==> src/rtl/pc_sequencer.sv <==
// Program counter with a return-address stack for the fetch stage.
// A stack fault latches an error flag and parks the sequencer in HALT until reset.
module pc_sequencer #(
  parameter int PC_WIDTH    = 5,
  parameter int STACK_DEPTH = 8,
  parameter int SP_WIDTH    = 4
) (
  input  logic                clk,
  input  logic                rst,
  input  logic                en,
  input  logic                jmp,
  input  logic                cal,
  input  logic                ret,
  input  logic [PC_WIDTH-1:0] jmp_addr,
  output logic [PC_WIDTH-1:0] pc,
  output logic [SP_WIDTH-1:0] stack_level,
  output logic                overflow_err,
  output logic                underflow_err,
  output logic                halted
);

  localparam int IDX_W = (STACK_DEPTH > 1) ? $clog2(STACK_DEPTH) : 1;
  localparam logic [SP_WIDTH-1:0] FULL_LEVEL = SP_WIDTH'(STACK_DEPTH);

  typedef enum logic {
    ST_RUN  = 1'b0,
    ST_HALT = 1'b1
  } state_t;

  state_t              r_state;
  logic [PC_WIDTH-1:0] r_pc;
  logic [SP_WIDTH-1:0] r_level;
  logic                r_ovf;
  logic                r_unf;
  logic                r_halted;
  logic [PC_WIDTH-1:0] r_stack [STACK_DEPTH];

  logic                w_active;
  logic                w_empty;
  logic                w_full;
  logic                w_push;
  logic [PC_WIDTH-1:0] w_pc_inc;
  logic [SP_WIDTH-1:0] w_level_m1;
  logic [IDX_W-1:0]    w_push_idx;
  logic [IDX_W-1:0]    w_pop_idx;
  logic [PC_WIDTH-1:0] w_pop_addr;

  // Decode of the current cycle's action; ret outranks cal, so a push needs !ret.
  always_comb begin
    w_active   = 1'b0;
    w_empty    = 1'b0;
    w_full     = 1'b0;
    w_push     = 1'b0;
    w_active   = en && (r_state == ST_RUN);
    w_empty    = (r_level == {SP_WIDTH{1'b0}});
    w_full     = (r_level == FULL_LEVEL);
    w_push     = w_active && !ret && cal && !w_full;
    w_pc_inc   = r_pc + PC_WIDTH'(1);
    w_level_m1 = r_level - SP_WIDTH'(1);
    w_push_idx = r_level[IDX_W-1:0];
    w_pop_idx  = w_level_m1[IDX_W-1:0];
    w_pop_addr = r_stack[w_pop_idx];
  end

  // Return-address storage; contents are intentionally left uninitialised.
  always_ff @(posedge clk) begin
    if (w_push) begin
      r_stack[w_push_idx] <= w_pc_inc;
    end
  end

  // Sequencer state machine, PC and fault flags.
  always_ff @(posedge clk) begin
    if (rst) begin
      r_state  <= ST_RUN;
      r_pc     <= {PC_WIDTH{1'b0}};
      r_level  <= {SP_WIDTH{1'b0}};
      r_ovf    <= 1'b0;
      r_unf    <= 1'b0;
      r_halted <= 1'b0;
    end else if (w_active) begin
      if (ret) begin
        if (!w_empty) begin
          r_pc    <= w_pop_addr;
          r_level <= w_level_m1;
        end else begin
          r_unf    <= 1'b1;
          r_halted <= 1'b1;
          r_state  <= ST_HALT;
        end
      end else if (cal) begin
        if (!w_full) begin
          r_pc    <= jmp_addr;
          r_level <= r_level + SP_WIDTH'(1);
        end else begin
          r_ovf    <= 1'b1;
          r_halted <= 1'b1;
          r_state  <= ST_HALT;
        end
      end else if (jmp) begin
        r_pc <= jmp_addr;
      end else begin
        r_pc <= w_pc_inc;
      end
    end
  end

  assign pc            = r_pc;
  assign stack_level   = r_level;
  assign overflow_err  = r_ovf;
  assign underflow_err = r_unf;
  assign halted        = r_halted;

endmodule

==> config.mk <==
export PLATFORM = asap7
export DESIGN_NAME = pc_sequencer
export DESIGN_NICKNAME = d
export VERILOG_FILES = /design/src/rtl/pc_sequencer.sv
export SDC_FILE = /design/constraint.sdc
export NUM_CORES = 1
export LEC_CHECK = 0
export ABC_CLOCK_PERIOD_IN_PS = 580
export CORE_ASPECT_RATIO = 1.5
export CORE_MARGIN = 1
export CORE_UTILIZATION = 52
export CORNER = TC
export DETAILED_ROUTE_END_ITERATION = 10
export DONT_BUFFER_PORTS = 1
export GPL_ROUTABILITY_DRIVEN = 0
export GPL_TIMING_DRIVEN = 0
export PLACE_DENSITY = 0.81
export SLEW_MARGIN = 15
export SYNTH_ARGS = -nofsm -noshare
export SYNTH_HDL_FRONTEND = slang
export SYNTH_SLANG_ARGS = --single-unit
==> constraint.sdc <==
# times in ps, capacitances in fF
create_clock -name clk -period 580 [get_ports clk]
set_input_delay 29 -clock clk [delete_from_list [all_inputs] [get_ports clk]]
set_output_delay 29 -clock clk [all_outputs]
set_load 0.5 [all_outputs]
==> run metrics, run 1 <==
status completed; setup bufs post-CTS 0; Setup Skew 6.59 ps; startpoint types flip-flop; Via-to-Cell Ratio 6.76; vias 2790; synth top area cells DFFHQNx1 (38%), NAND2x1 (12%), OA211x2 (10%); core footprint 75.1 um2; nets 345; die height 12.8 um; Final setup viols 0; FF-to-FF path depth 6; most common cell in the synthesized netlist NAND2x1; Resize count post-CTS 0; flops & latches, synth 52; max-slew violation total from the final report 0; Critical Path Stages 6; share of cells above drive strength 1 38.8%; setup tns final 0 ps; crit-path cells AND2x2 -> AND4x1 -> BUFx2 -> NAND2x1 -> NAND2x1 -> OA21x2; overall routing resource usage 7.90%; Area Growth Syn to Fin 8.74%; Tcrit/Tclk final 49.1%; Crit Path Class reg -> reg; final hold slack 5.22 ps; Top Ports 23; CP max stage delay 75 ps; WL M2 282 um; CTS clock-pin slew for the worst setup and hold paths 47 ps; hpwl dp 551 um; CTS root buffer BUFx2; die area 117 um2; crit path max fanout 10; most common flop cell mapped by yosys DFFHQNx1; vias in the first global route 2501; Crit path top cell by count NAND2x1; min cycle time layout 285 ps; Clock Path Buffers 2; static leakage power 40.2 nW; drt initial violations 59; Final Util 58.3%; fraction of registers with async set or reset after synthesis 0%; hold path cells 4; Total Wirelength 742 um; total CTS buffers 5; Data required, critical path 629 ps; Port Buf Inserts 0; Buffers & Inverters on Critical Path 1; critical path arrival 334 ps; Worst Tran Pin Value 96.4 ps; CP endpoint kind flip-flop; overall power 339 uW; count of different cell masters after synthesis 26; first-pass GRT wire length 1180 um; starting density of the core 53.6%; Final Hold Viols 0; total of max-cap violations 0; VDD IR max 1870 uV; Die Wd 9.18 um; headroom to the max-slew limit 69.9%; TritonCTS clock tree done; yosys warns 1; Final Instance Area 43.7 um2; Congestion Overflow GR 0; PwrDens 7740 mW/mm2; mapped cell area 40.2 um2; Mapped Nets 330; htree depth 2; r2r setup slk 295 ps; cell taking the most area after synthesis DFFHQNx1; Clock Sinks 52; fillcell total 397; register area share after synthesis 37.7%; fmax 3510 MHz; CP delay by family, top simple AND/OR/NAND/NOR gates; DR pass1 iterations 3; Avg Inst Size Synth 0.126 um2; Antenna diodes 0; post-synth top area share 37.7%; row cnt 39; cells after synthesis 319; Placement Cell Area 42.5 um2; Hold Path Class in -> reg; commonest cells in the netlist NAND2x1 (56), DFFHQNx1 (52), OA21x2 (40); largest net degree at the start of global routing 17; M3 routed WL 395 um; routed wl M4 37 um; remaining antenna violation count 0; average wire per standard cell 1.80 um; drc violations 0; CP max-delay cell DFFHQNx1; worst skew pair latency 61 ps; RSZ-0062 raised after global routing no
final timing paths:
check,startpoint,endpoint
worst min register to register,overflow_err,overflow_err
worst max-delay path,halted,r_stack[0][1]
worst max register to register,halted,r_stack[0][1]
worst min-delay path,rst,halted
metal layers:
metal | share of wire, % | track usage, % | vias to the layer above
M3 | 53 | 17.4 | 108
M7 | 0 | 0 | -
M5 | 3.5 | 3.01 | 0
M4 | 5.0 | 1.78 | 21
M6 | 0 | 0 | 0
M1 | - | - | 1115
M2 | 38 | 16.1 | 1546
through the flow:
step,setup WS (ps),cells
floorplan,322,319
global placement,305,397
detailed placement,304,397
CTS,300,413
global route,286,413
finish,295,413
power breakdown:
part | switching, mW | leakage (nW) | total, mW | internal [mW]
Clock | 0.0351 | 0.682 | 0.0489 | 0.0139
Sequential | 0.0170 | 11.4 | 0.165 | 0.148
Combinational | 0.0568 | 28.1 | 0.124 | 0.0674
sequential cells by signal, summed over array words and instances, names as in the netlist:
register	count
halted	1
stack_level	4
overflow_err	1
pc	5
underflow_err	1
r_stack	40
layout by cell type (no fill, tap or decap), types with 2 or more instances in the layout:
master,instances
AND4x1,7
OA21x2,40
XOR2x2,2
INVx1,33
OR4x1,5
OAI21x1,4
NAND3x1,3
INVx2,3
OR3x1,13
AND2x2,4
DFFHQNx1,52
XNOR2x2,5
OA211x2,36
NAND2x1,56
AO21x1,15
NOR2x1,3
AND3x1,8
AOI21x1,4
BUFx2,25
OR2x2,4
BUFx6f,5
worst register-to-register path: cells and delay by family, from the launching register on:
kind	cells	stage delay [ps]
AO/OA/AOI/OAI	1	24
buffers and inverters	1	36
AND/OR/NAND/NOR	4	140
flip-flops	1	75
layout make-up:
type	count	area, um2	area share (%)
buffer	19	1.95	4.47
sequential	52	15.2	34.7
clock buffer	6	0.481	1.10
multi-input combinational	212	21.5	49.1
tap	78	2.27	5.20
timing repair buffer	8	0.583	1.33
clock inverter	2	0.175	0.400
inverter	36	1.62	3.70
what timing repair did:
action                                  in CTS  in global routing
endpoints found under the setup margin       0                  0
hold buffers                                 8                  0
hold endpoints to repair                     7                  0
cell families (layout without fill, tap and decap cells):
kind of cell,after synthesis,in the layout,share of synthesized area (%)
AND/OR/NAND/NOR,105,105,24.0
AO/OA/AOI/OAI,99,99,26.2
XOR/XNOR,8,8,3.23
buffers and inverters,55,71,8.88
flip-flops,52,52,37.7
Note: power is estimated with default switching activity, not from simulation.
==> run 2: changes to the inputs <==
Settings changed: ABC_CLOCK_PERIOD_IN_PS 580 to 285.
Clock period 580 ps to 285 ps, I/O delays scaled along.
==> run metrics, run 2 (synthesis results as in run 1) <==
Die Wd 9.18 um; die height 12.8 um; total CTS buffers 5; average wire per standard cell 1.78 um; Final Util 58.5%; nets 347; CP endpoint kind flip-flop; starting density of the core 53.6%; min cycle time layout 283 ps; row cnt 39; most frequent cells in the layout NAND2x1 (56), DFFHQNx1 (52), OA21x2 (40); worst skew pair latency 61 ps; RSZ-0062 raised after global routing yes; status completed; Area Growth Syn to Fin 9.10%; overall power 689 uW; Congestion Overflow GR 0; crit path max fanout 10; Top Ports 23; vias 2773; static leakage power 40.4 nW; PwrDens 15700 mW/mm2; fillcell total 399; PnR worst setup slack 1.67 ps; total of max-cap violations 0; Data required, critical path 334 ps; Clock Path Buffers 2; hpwl dp 551 um; Final setup viols 0; max reg flops 40; Port Buf Inserts 0; Worst Tran Pin Value 96.4 ps; Tcrit/Tclk final 99.4%; share of cells above drive strength 1 39.2%; Final Instance Area 43.9 um2; DR pass1 iterations 4; overall routing resource usage 7.93%; Total Wirelength 739 um; Via-to-Cell Ratio 6.68; drc violations 0; Setup Skew 7.03 ps; TritonCTS clock tree done; VDD IR max 3790 uV; Final Hold Viols 0; headroom to the max-slew limit 69.9%; Biggest register r_stack; max-slew violation total from the final report 0; first-pass GRT wire length 1190 um; critical path arrival 333 ps; Placement Cell Area 42.5 um2; setup bufs post-CTS 0; Clock Sinks 52; core footprint 75.1 um2; CTS root buffer BUFx2; commonest non-fill, non-tap cell in the layout NAND2x1; htree depth 2; remaining antenna violation count 0; die area 117 um2; Crit Path Class reg -> reg; Antenna diodes 0; vias in the first global route 2521; Hold Path Class in -> reg; largest net degree at the start of global routing 17; drt initial violations 45; setup tns final 0 ps; dpl ws 9.18 ps; CTS clock-pin slew for the worst setup and hold paths 46 ps; startpoint types flip-flop; fmax 3530 MHz
==> run 2: final timing paths <==
check	from	to	slack [ps]	depth (start not counted)
hold reg to reg	r_stack[6][4]	r_stack[6][4]	64	2
setup reg to reg	halted	r_stack[0][1]	2	6
setup / recovery	halted	r_stack[0][1]	2	6
hold / removal	rst	stack_level[3]	4	4
==> run 2: routing by layer <==
metal,track usage (%),wire length [um],vias up
M7,0,0,-
M6,0,0,0
M1,-,-,1119
M5,3.01,27,0
M2,16.1,279,1527
M4,1.78,39,22
M3,17.5,392,105
==> run 2: worst max-delay path, stage by stage, from the launching register on <==
cell	delay, ps
DFFHQNx1	75
AND2x2	38
AND4x1	33
BUFx2	36
NAND2x1	42
NAND2x1	22
OA21x2	24
==> run 2: metrics by stage <==
step,instances,hold slack [ps]
final,415,4.05
after global routing,415,1.85
after CTS,415,2.56
after detailed placement,397,9.45
after global placement,397,9.32
after floorplan,319,8.96
==> run 2: report_power, final <==
group	leakage, nW	internal [mW]	switching [mW]	total [mW]
sequential	11.4	0.302	0.0347	0.336
combinational	28.3	0.137	0.116	0.253
clock	0.682	0.0282	0.0710	0.0991
==> run 2: area by class of cell <==
type / instances / area (um2) / share of cell area [%]
well taps: 78 / 2.27 / 5.18
inverters: 36 / 1.62 / 3.69
plain buffers: 19 / 1.95 / 4.45
repair buffers: 10 / 0.729 / 1.66
flip-flops and latches: 52 / 15.2 / 34.6
clock buffers: 6 / 0.481 / 1.10
clock inverters: 2 / 0.175 / 0.399
multi-input cells: 212 / 21.5 / 49.0
==> run 2: timing repair <==
item | CTS | global route
hold buffers | 10 | 0
hold endpoints to repair | 12 | 0
endpoints found under the setup margin | 0 | 10
resized for setup | 0 | 0
